--- src/rtl/clk_div_multi.sv ---
// rtl/clk_div_multi.sv - multi-channel programmable clock divider with toggle and pulse modes
module clk_div_multi #(
  parameter int CHANNELS    = 2,
  parameter int WIDTH       = 26,
  parameter int DEFAULT_DIV = 49999999
) (
  input  logic                      clk,
  input  logic                      reset,
  input  logic [CHANNELS-1:0]       enable,
  input  logic [CHANNELS-1:0]       load,
  input  logic [CHANNELS*WIDTH-1:0] div_value,
  input  logic [CHANNELS-1:0]       mode,
  output logic [CHANNELS-1:0]       clk_d,
  output logic [CHANNELS-1:0]       tick
);

  localparam logic [WIDTH-1:0] DEFAULT_Q = WIDTH'(DEFAULT_DIV);

  for (genvar i = 0; i < CHANNELS; i++) begin : g_ch
    logic [WIDTH-1:0] div_q;
    logic [WIDTH-1:0] count;
    logic             clk_d_q;
    logic             tick_q;
    logic             term;

    // Terminal count: enabled, counter at the divide value, and not being reloaded
    always_comb begin
      term = enable[i] & (count == div_q) & ~load[i];
    end

    // Per-channel state: load wins over counting, disabled channels freeze except tick
    always_ff @(posedge clk) begin
      if (reset) begin
        div_q   <= DEFAULT_Q;
        count   <= '0;
        clk_d_q <= 1'b0;
        tick_q  <= 1'b0;
      end else if (load[i]) begin
        div_q  <= div_value[i*WIDTH +: WIDTH];
        count  <= '0;
        tick_q <= 1'b0;
      end else if (enable[i]) begin
        count  <= term ? '0 : count + WIDTH'(1);
        tick_q <= term;
        if (mode[i]) begin
          clk_d_q <= term;
        end else if (term) begin
          clk_d_q <= ~clk_d_q;
        end
      end else begin
        tick_q <= 1'b0;
      end
    end

    assign clk_d[i] = clk_d_q;
    assign tick[i]  = tick_q;
  end

endmodule

--- config.mk ---
export PLATFORM = asap7
export DESIGN_NAME = clk_div_multi
export DESIGN_NICKNAME = d
export VERILOG_FILES = /design/src/rtl/clk_div_multi.sv
export SDC_FILE = /design/constraint.sdc
export NUM_CORES = 1
export LEC_CHECK = 0
export ABC_AREA = 1
export BUFFER_PORTS_ARGS = -buffer_cell BUFx2_ASAP7_75t_R
export CORE_MARGIN = 1
export CORE_UTILIZATION = 40
export CORNER = TC
export DETAILED_ROUTE_END_ITERATION = 16
export MAX_ROUTING_LAYER = M5
export PLACE_DENSITY_LB_ADDON = 0.05
export SYNTH_ARGS = -nofsm -noshare
export SYNTH_HDL_FRONTEND = slang
export SYNTH_SLANG_ARGS = --single-unit
--- constraint.sdc ---
# times in ps, capacitances in fF
create_clock -name clk -period 496 [get_ports clk]
set_input_delay 49.6 -clock clk [delete_from_list [all_inputs] [get_ports clk]]
set_output_delay 49.6 -clock clk [all_outputs]
set_load 2 [all_outputs]
==> impl_metrics.env, run 1 <==
export IMPL_route_detailed_wl_per_inst_um=2.05
export IMPL_critical_path_arrival_ps=400
export IMPL_tightestPinTransition_ps=171
export IMPL_detail_route_first_pass_iterations=3
export IMPL_power_per_cell_area_nw_per_um2=4600
export IMPL_finalSetupViolations=0
export IMPL_cts_max_level=3
export IMPL_timing_setup_tns_ps=0
export IMPL_floorplan_rows=58
export IMPL_rsz_0062_raised_after_global_routing="no"
export IMPL_final_common_cell="NOR2x1_ASAP7_75t_R"
export IMPL_hold_end="g_ch[1].div_q[20]"
export IMPL_finalWorstSetupSlack_ps=158
export IMPL_fmaxAchievable_mhz=2960
export IMPL_detail_route_vias_per_cell=6.35
export IMPL_ys_flop_type="DFFHQNx1_ASAP7_75t_R"
export IMPL_critPathKind="reg2reg"
export IMPL_synthesis_instances=783
export IMPL_yosysSeqAreaShare=0.313
export IMPL_share_of_the_clock_period_used_by_the_worst_path_after_layout=0.682
export IMPL_hold_worst_slack_ps=2.39
export IMPL_final_antenna_net_count=0
export IMPL_first_global_vias=6335
export IMPL_cts_sinks=108
export IMPL_hpwl_um=1660
export IMPL_most_common_layout_cells="123 x NOR2x1_ASAP7_75t_R, 108 x DFFHQNx1_ASAP7_75t_R, 107 x NAND2x1_ASAP7_75t_R, 103 x BUFx2_ASAP7_75t_R, 88 x INVx1_ASAP7_75t_R"
export IMPL_cp_max_fo=25
export IMPL_synth_async_sr_flop_share=0
export IMPL_routed_wl_um=2030
export IMPL_vdd_ir_drop_worst_v=0.00166
export IMPL_clock_tree_root_cell="BUFx4_ASAP7_75t_R"
export IMPL_global_route_wire_length_before_repair_um=3230
export IMPL_slowest_delay_ps=83
export IMPL_cp_buffers_inverters=2
export IMPL_drive_gt1_frac=0.301
export IMPL_postLayoutCoreUtil=0.445
export IMPL_library_cell_with_the_largest_summed_area_after_synthesis="DFFHQNx1_ASAP7_75t_R"
export IMPL_cpLargestDelayFamily="simple AND/OR/NAND/NOR gates"
export IMPL_grt_max_degree=28
export IMPL_average_size_of_a_mapped_cell_um2=0.128
export IMPL_cp_cell_sequence="NAND2x1, INVx1, NOR3x1, NAND2x1, NOR2x1, NAND2x2, OAI21x1, BUFx3, NOR2x1"
export IMPL_die_height_um=17.9
export IMPL_post_cts_clock_slew_at_the_launch_and_capture_registers_of_the_worst_setup_and_hold_paths_ps=31
export IMPL_drt_drc_violations_left=0
export IMPL_initial_core_util=0.406
export IMPL_worst_setup_path_start_kind="flip-flop"
export IMPL_worst_ep_required_time_ps=557
export IMPL_synth_seq_cells=108
export IMPL_yosysWarnings=1
export IMPL_hold_start="div_value[46]"
export IMPL_critical_path_slowest_cell="BUFx3_ASAP7_75t_R"
export IMPL_finalNetCount=928
export IMPL_synth_top_cell_area_share=0.313
export IMPL_final_max_slew_violation_count=0
export IMPL_global_route_overflow_total=0
export IMPL_portBuffers=63
export IMPL_setup_worst_path_end_class="flip-flop"
export IMPL_dp_cells=934
export IMPL_die_w_um=17.9
export IMPL_die_area_um2=319
export IMPL_hold_path_class="in2reg"
export IMPL_boundaryPins=64
export IMPL_worstSkewPairLatency_ps=69
export IMPL_worstSetupPathDepth=9
export IMPL_postSynthNetCount=843
export IMPL_tritoncts_clock_tree="done"
export IMPL_finalHoldViolCount=0
export IMPL_area_of_the_core_um2=248
export IMPL_maxCapViolCount=0
export IMPL_r2r_setup_slack_ps=158
export IMPL_fin_cells=989
export IMPL_dr_total_vias=6282
export IMPL_min_path_cells=3
export IMPL_diodes=0
export IMPL_cts_root_to_sink_buffers=2
export IMPL_syn_to_final_growth_pct=9.78
export IMPL_power_leakage_nw=86.3
export IMPL_skew_ps=5.56
export IMPL_worstReg2RegStart="g_ch[1].count[24]"
export IMPL_post_synth_instance_area_um2=101
export IMPL_gpl_final_weighted_congestion=0.630
export IMPL_netlist_cell_type_count=34
export IMPL_pre_cts_ws_ps=133
export IMPL_detailedRoute_firstIterationViolations=95
export IMPL_timing_reg2reg_worst_path_depth=9
export IMPL_status="finished, final reports clean"
export IMPL_post_cts_resized=0
export IMPL_netlist_top_cells_area="DFFHQNx1_ASAP7_75t_R 31%, NOR2x1_ASAP7_75t_R 11%, NAND2x1_ASAP7_75t_R 9.3%"
export IMPL_final_period_minus_worst_setup_slack_ps=338
export IMPL_tritoncts_num_buffers=9
export IMPL_grt_use_total=0.103
export IMPL_maxSlewHeadroom=0.464
export IMPL_timing_rr_end="g_ch[1].count[12]"
[Yosys cell counts (18+ instances only)]
cell type               n
AND3x1_ASAP7_75t_R     24
INVx1_ASAP7_75t_R      88
XOR2x2_ASAP7_75t_R     38
NOR2x1_ASAP7_75t_R    123
NAND2x1_ASAP7_75t_R   107
BUFx2_ASAP7_75t_R      20
NOR2x2_ASAP7_75t_R     19
XNOR2x2_ASAP7_75t_R    28
OAI21x1_ASAP7_75t_R    43
AOI21x1_ASAP7_75t_R    40
NOR3x1_ASAP7_75t_R     18
DFFHQNx1_ASAP7_75t_R  108
[layer usage]
layer	track usage	wire (um)	vias to the layer above
M1	-	-	2649
M2	0.154	751	3418
M3	0.191	1160	149
M4	0.0169	52	66
M5	0.0176	64	0
M6	-	0	0
M7	-	0	-
[final cells by class]
type	count	area, um2
fillers	1302	137
multi-input cells	550	61.4
flip-flops and latches	108	31.5
repair buffers	108	7.96
inverters	91	4.16
well taps	116	3.38
clock buffers	12	1.63
clock inverters	4	0.335
[worst reg2reg max path, stage delays in order, from the launching register on]
cell and delay [ps]:
DFFHQNx1_ASAP7_75t_R 81, NAND2x1_ASAP7_75t_R 35, INVx1_ASAP7_75t_R 16, NOR3x1_ASAP7_75t_R 16, NAND2x1_ASAP7_75t_R 13, NOR2x1_ASAP7_75t_R 18
NAND2x2_ASAP7_75t_R 13, OAI21x1_ASAP7_75t_R 13, BUFx3_ASAP7_75t_R 83, NOR2x1_ASAP7_75t_R 43
[power breakdown]
group / internal [mW] / switching (mW) / leakage [nW]
registers: 0.264 / 0.0102 / 23.9
logic: 0.0343 / 0.0420 / 59.8
clock network: 0.0673 / 0.0895 / 2.55
total: 0.366 / 0.142 / 86.3
[cell families after synthesis]
kind of cell    after synthesis  synth area share
compound gates              137             0.159
flops                       108             0.313
buf+inv                     125            0.0760
simple gates                347             0.347
xor+xnor                     66             0.105
[sequential cells by signal (all words and copies together) (netlist names)]
| register | cells |
|---|---|
| g_ch.div_q | 52 |
| g_ch.clk_d_q | 2 |
| g_ch.count | 52 |
| g_ch.tick_q | 2 |
[stage by stage]
step | total power, mW | area (um2)
final | 0.508 | 110
after floorplan | 0.343 | 101
after detailed placement | 0.358 | 106
after CTS | 0.512 | 110
after global routing | 0.524 | 110
after global placement | 0.357 | 106
[timing repair]
action | 4_1_cts | 5_1_grt
setup buffers | 0 | 0
hold endpoints to repair | 38 | 1
hold buffers | 38 | 1
[worst max-delay path by stage]
stage / startpoint / endpoint / slack, ps
after global placement: load[1] / g_ch[1].count[12] / 137
after detailed placement: load[1] / g_ch[1].count[12] / 133
after floorplan: g_ch[1].count[0] / g_ch[1].count[23] / 203
final: g_ch[1].count[24] / g_ch[1].count[12] / 158
after CTS: g_ch[1].count[24] / g_ch[1].count[12] / 154
after global routing: g_ch[1].count[24] / g_ch[1].count[12] / 142
(Power assumes the default switching activity.)
==> run 2, diff against run 1 <==
clock period = 320 ps   (was 496 ps; I/O delays follow)
==> impl_metrics.env, run 2 (synthesized netlist as in run 1, its figures left out) <==
export IMPL_status="finished, final reports clean"
export IMPL_maxCapViolCount=0
export IMPL_detail_route_first_pass_iterations=3
export IMPL_cp_max_fo=24
export IMPL_die_height_um=17.9
export IMPL_fin_cells=1062
export IMPL_grt_max_degree=39
export IMPL_cts_sinks=108
export IMPL_cts_root_to_sink_buffers=2
export IMPL_postLayoutCoreUtil=0.467
export IMPL_syn_to_final_growth_pct=15.1
export IMPL_diodes=0
export IMPL_worst_ep_required_time_ps=374
export IMPL_power_per_cell_area_nw_per_um2=6590
export IMPL_post_cts_setup_buffers=0
export IMPL_worstReg2RegStart="g_ch[0].count[4]"
export IMPL_skew_ps=6.14
export IMPL_first_global_vias=6610
export IMPL_cts_max_level=3
export IMPL_detailedRoute_firstIterationViolations=70
export IMPL_timing_setup_tns_ps=0
export IMPL_area_of_the_core_um2=248
export IMPL_top_regs="g_ch.count: 52 flops, g_ch.div_q: 52 flops"
export IMPL_critPathKind="reg2reg"
export IMPL_initial_core_util=0.406
export IMPL_timing_reg2reg_worst_path_depth=9
export IMPL_finalHoldViolCount=0
export IMPL_floorplan_rows=58
export IMPL_drt_drc_violations_left=0
export IMPL_portBuffers=63
export IMPL_final_common_cell="BUFx2_ASAP7_75t_R"
export IMPL_worst_setup_path_start_kind="flip-flop"
export IMPL_tritoncts_clock_tree="done"
export IMPL_finalNetCount=1002
export IMPL_layout_filler_cells=1309
export IMPL_grt_use_total=0.108
export IMPL_power_leakage_nw=92.9
export IMPL_die_w_um=17.9
export IMPL_hold_path_class="in2reg"
export IMPL_setup_worst_path_end_class="flip-flop"
export IMPL_final_max_slew_violation_count=0
export IMPL_gpl_final_weighted_congestion=0.638
export IMPL_route_detailed_wl_per_inst_um=2.00
export IMPL_clock_tree_root_cell="BUFx4_ASAP7_75t_R"
export IMPL_final_period_minus_worst_setup_slack_ps=305
export IMPL_tightestPinTransition_ps=160
export IMPL_worstSkewPairLatency_ps=69
export IMPL_dr_total_vias=6616
export IMPL_post_layout_power_mw=0.763
export IMPL_vdd_ir_drop_worst_v=0.00223
export IMPL_post_cts_clock_slew_at_the_launch_and_capture_registers_of_the_worst_setup_and_hold_paths_ps=31
export IMPL_hpwl_um=1710
export IMPL_routed_wl_um=2130
export IMPL_crit_path_end="g_ch[0].count[18]"
export IMPL_maxSlewHeadroom=0.500
export IMPL_share_of_the_clock_period_used_by_the_worst_path_after_layout=0.952
export IMPL_global_route_wire_length_before_repair_um=3330
export IMPL_tritoncts_num_buffers=9
export IMPL_finalSetupViolations=0
export IMPL_critical_path_arrival_ps=359
export IMPL_most_common_layout_cells="156 x BUFx2_ASAP7_75t_R, 123 x NOR2x1_ASAP7_75t_R, 108 x DFFHQNx1_ASAP7_75t_R, 107 x NAND2x1_ASAP7_75t_R, 88 x INVx1_ASAP7_75t_R"
export IMPL_drive_gt1_frac=0.355
export IMPL_r2r_setup_slack_ps=15
export IMPL_boundaryPins=64
export IMPL_fmaxAchievable_mhz=3280
export IMPL_timing_rr_end="g_ch[0].count[18]"
export IMPL_rsz_0062_raised_after_global_routing="no"
export IMPL_die_area_um2=319
export IMPL_detail_route_vias_per_cell=6.23
export IMPL_global_route_overflow_total=0
export IMPL_dp_cells=955
export IMPL_worstSetupStartpoint="g_ch[0].count[4]"
export IMPL_final_antenna_net_count=0
## run 2: cell types whose count changed in the layout (fill, tap and decap cells not counted), sizes merged
cell  delta
INV      -1
BUF     +74
## run 2: final cells by class
| cell class | instances | area (um2) | area share |
|---|---|---|---|
| multi-input cells | 550 | 61.4 | 0.531 |
| flip-flops and latches | 108 | 31.5 | 0.272 |
| repair buffers | 182 | 13.8 | 0.119 |
| inverters | 91 | 4.16 | 0.0359 |
| well taps | 116 | 3.38 | 0.0292 |
| clock buffers | 12 | 1.22 | 0.0106 |
| clock inverters | 3 | 0.262 | 0.00227 |
## run 2: power by group
group          leakage [nW]  switching [mW]  internal (mW)  total, mW
logic                  67.3          0.0710         0.0638      0.135
clock network          1.72           0.134         0.0704      0.204
registers              23.9          0.0143          0.410      0.424
## run 2: how the worst min path moves through the flow
stage / depth (start not counted) / from / end
global placement: 1 / g_ch[1].div_q[2] / g_ch[1].div_q[2]
finish: 4 / div_value[4] / g_ch[0].div_q[4]
floorplan: 2 / div_value[25] / g_ch[0].div_q[25]
global route: 4 / div_value[4] / g_ch[0].div_q[4]
CTS: 3 / div_value[16] / g_ch[0].div_q[16]
detailed placement: 1 / g_ch[0].div_q[12] / g_ch[0].div_q[12]
## run 2: per-layer routing
layer  global-route usage  vias up  wire length [um]
M4                 0.0186       67                70
M3                  0.195      175              1200
M5                 0.0201        0                66
M6                      -        0                 0
M2                  0.162     3577               786
M1                      -     2797                 -
M7                      -        -                 0
## run 2: timing repair
item / in CTS / in global routing
hold buffers: 90 / 2
gates resized for setup: 0 / 0
endpoints found under the hold margin: 53 / 2
## run 2: worst max-delay path: stages, from the launching register on
cell                  delay (ps)
DFFHQNx1_ASAP7_75t_R          84
INVx1_ASAP7_75t_R             34
OAI22x1_ASAP7_75t_R           22
NOR2x1_ASAP7_75t_R            15
NAND2x1_ASAP7_75t_R           22
NOR2x1_ASAP7_75t_R            15
NAND2x1_ASAP7_75t_R           14
OAI21x1_ASAP7_75t_R           12
BUFx6f_ASAP7_75t_R            29
AOI21x1_ASAP7_75t_R           23
## run 2: through the flow
| step | worst slack [ps] | hold slack [ps] | area [um2] |
|---|---|---|---|
| after floorplan | 26.5 | 39.1 | 101 |
| after global placement | 27.3 | 52.8 | 107 |
| after detailed placement | 24.1 | 53.1 | 107 |
| after CTS | 21.9 | 0.0304 | 116 |
| after global routing | 5.85 | 1.54 | 116 |
| final | 15.3 | 3.43 | 116 |
==> run 3, diff against run 2 <==
CORE_UTILIZATION = 61   (was 40)
==> impl_metrics.env, run 3 (synthesized netlist as in run 1, its figures left out) <==
export IMPL_rsz_0062_raised_after_global_routing="no"
export IMPL_boundaryPins=64
export IMPL_clock_tree_root_cell="BUFx4_ASAP7_75t_R"
export IMPL_fin_cells=1035
export IMPL_finalSetupViolations=0
export IMPL_vdd_ir_drop_worst_v=0.00266
export IMPL_power_leakage_nw=92.4
export IMPL_postLayoutCoreUtil=0.707
export IMPL_cts_hold_buffers_added=93
export IMPL_final_period_minus_worst_setup_slack_ps=298
export IMPL_drive_gt1_frac=0.352
export IMPL_post_layout_power_mw=0.796
export IMPL_dr_wl_m4_um=104
export IMPL_power_per_cell_area_nw_per_um2=6930
export IMPL_detailedRoute_firstIterationViolations=100
export IMPL_fmaxAchievable_mhz=3360
export IMPL_die_w_um=14.8
export IMPL_cts_root_to_sink_buffers=2
export IMPL_top_regs="g_ch.count: 52 flops, g_ch.div_q: 52 flops"
export IMPL_routed_wl_um=1960
export IMPL_tightestPinTransition_ps=175
export IMPL_finalWorstSetupSlack_ps=22.3
export IMPL_maxCapViolCount=0
export IMPL_grt_use_total=0.144
export IMPL_detail_route_first_pass_iterations=4
export IMPL_area_of_the_core_um2=162
export IMPL_min_path_cells=4
export IMPL_cts_sinks=108
export IMPL_setup_worst_path_end_class="flip-flop"
export IMPL_detail_route_wirelength_m2_um=682
export IMPL_layout_filler_cells=841
export IMPL_status="finished, final reports clean"
export IMPL_path_common_cell="NOR2x1_ASAP7_75t_R"
export IMPL_slowest_delay_ps=73
export IMPL_worst_setup_path_start_kind="flip-flop"
export IMPL_tritoncts_num_buffers=9
export IMPL_gpl_final_weighted_congestion=0.656
export IMPL_critical_path_arrival_ps=353
export IMPL_hold_end="g_ch[1].clk_d_q"
export IMPL_cp_max_fo=4
export IMPL_critical_path_slowest_cell="DFFHQNx1_ASAP7_75t_R"
export IMPL_route_detailed_wl_per_inst_um=1.89
export IMPL_worstSkewPairLatency_ps=69
export IMPL_worst_ep_required_time_ps=375
export IMPL_most_common_layout_cells="158 x BUFx2_ASAP7_75t_R, 123 x NOR2x1_ASAP7_75t_R, 108 x DFFHQNx1_ASAP7_75t_R, 107 x NAND2x1_ASAP7_75t_R, 88 x INVx1_ASAP7_75t_R"
export IMPL_detail_route_vias_per_cell=6.55
export IMPL_wl_m3_um=1090
export IMPL_final_antenna_net_count=0
export IMPL_cts_max_level=3
export IMPL_hpwl_um=1520
export IMPL_timing_reg2reg_worst_path_depth=8
export IMPL_die_area_um2=220
export IMPL_dp_cells=926
export IMPL_diodes=0
export IMPL_global_route_overflow_total=0
export IMPL_skew_ps=5.38
export IMPL_maxSlewHeadroom=0.452
export IMPL_finalNetCount=996
export IMPL_grt_max_degree=41
export IMPL_critPathKind="reg2reg"
export IMPL_drt_drc_violations_left=0
export IMPL_floorplan_rows=47
export IMPL_pre_cts_ws_ps=22.5
export IMPL_global_route_wire_length_before_repair_um=3170
export IMPL_share_of_the_clock_period_used_by_the_worst_path_after_layout=0.930
export IMPL_timing_rr_end="g_ch[1].count[10]"
export IMPL_portBuffers=63
export IMPL_die_height_um=14.8
export IMPL_final_common_cell="BUFx2_ASAP7_75t_R"
export IMPL_post_cts_setup_buffers=0
export IMPL_cpLargestDelayFamily="simple AND/OR/NAND/NOR gates"
export IMPL_final_max_slew_violation_count=0
export IMPL_first_global_vias=6685
export IMPL_dr_total_vias=6783
export IMPL_worstReg2RegStart="g_ch[1].count[5]"
export IMPL_timing_setup_tns_ps=0
export IMPL_finalHoldViolCount=0
export IMPL_cp_cell_sequence="NOR2x1, NAND2x1, NOR2x2, NAND2x1, NOR2x1, BUFx3, AO22x1, NOR2x1"
export IMPL_r2r_setup_slack_ps=22
export IMPL_initial_core_util=0.619
export IMPL_hold_path_class="in2reg"
export IMPL_cp_buffers_inverters=1
export IMPL_syn_to_final_growth_pct=14.3
export IMPL_post_cts_resized=0
export IMPL_post_cts_clock_slew_at_the_launch_and_capture_registers_of_the_worst_setup_and_hold_paths_ps=32
export IMPL_hold_start="mode[1]"
export IMPL_tritoncts_clock_tree="done"
==> run 3: metrics by stage <==
| stage | hold WS (ps) | instance area, um2 |
|---|---|---|
| global placement | 52.8 | 106 |
| floorplan | 39.1 | 101 |
| global route | 1.44 | 115 |
| detailed placement | 52.9 | 106 |
| CTS | 2.93 | 115 |
| finish | 5.35 | 115 |
==> run 3: how the worst max path moves through the flow <==
stage	startpoint	endpoint	slack (ps)	depth (start not counted)
after floorplan	g_ch[1].count[0]	g_ch[1].count[23]	26	8
after global placement	load[0]	g_ch[0].div_q[10]	31	5
after detailed placement	load[0]	g_ch[0].div_q[11]	22	5
after CTS	g_ch[1].count[5]	g_ch[1].count[23]	25	8
after global routing	g_ch[1].count[1]	g_ch[1].count[10]	10	8
final	g_ch[1].count[5]	g_ch[1].count[10]	22	8
==> run 3: report_power, final <==
| group | internal [mW] | total (mW) | switching (mW) |
|---|---|---|---|
| clock network | 0.100 | 0.239 | 0.139 |
| registers | 0.410 | 0.425 | 0.0152 |
| logic | 0.0631 | 0.133 | 0.0695 |
| total | 0.573 | 0.796 | 0.223 |
==> run 3: area by class of cell <==
class,count,area (um2),share of cell area
Clock buffer,13,1.62,0.0141
Timing Repair Buffer,176,13.2,0.115
Tap cell,94,2.74,0.0239
Clock inverter,3,0.321,0.00279
Multi-Input combinational cell,550,61.4,0.534
Inverter,91,4.16,0.0362
Sequential cell,108,31.5,0.274
==> run 3: worst register-to-register path, stage delays in order, from the launching register on <==
cell and delay (ps):
DFFHQNx1_ASAP7_75t_R 73, NOR2x1_ASAP7_75t_R 24, NAND2x1_ASAP7_75t_R 27, NOR2x2_ASAP7_75t_R 23
NAND2x1_ASAP7_75t_R 30, NOR2x1_ASAP7_75t_R 34, BUFx3_ASAP7_75t_R 33, AO22x1_ASAP7_75t_R 30
NOR2x1_ASAP7_75t_R 11
==> run 3: metal layers <==
layer  global-route usage  vias up  share of wire
M4                 0.0178       85          0.053
M1                      -     2785              -
M5                 0.0389        0          0.041
M6                      -        0              0
M3                  0.258      284           0.56
M7                      -        -              0
M2                  0.217     3629           0.35
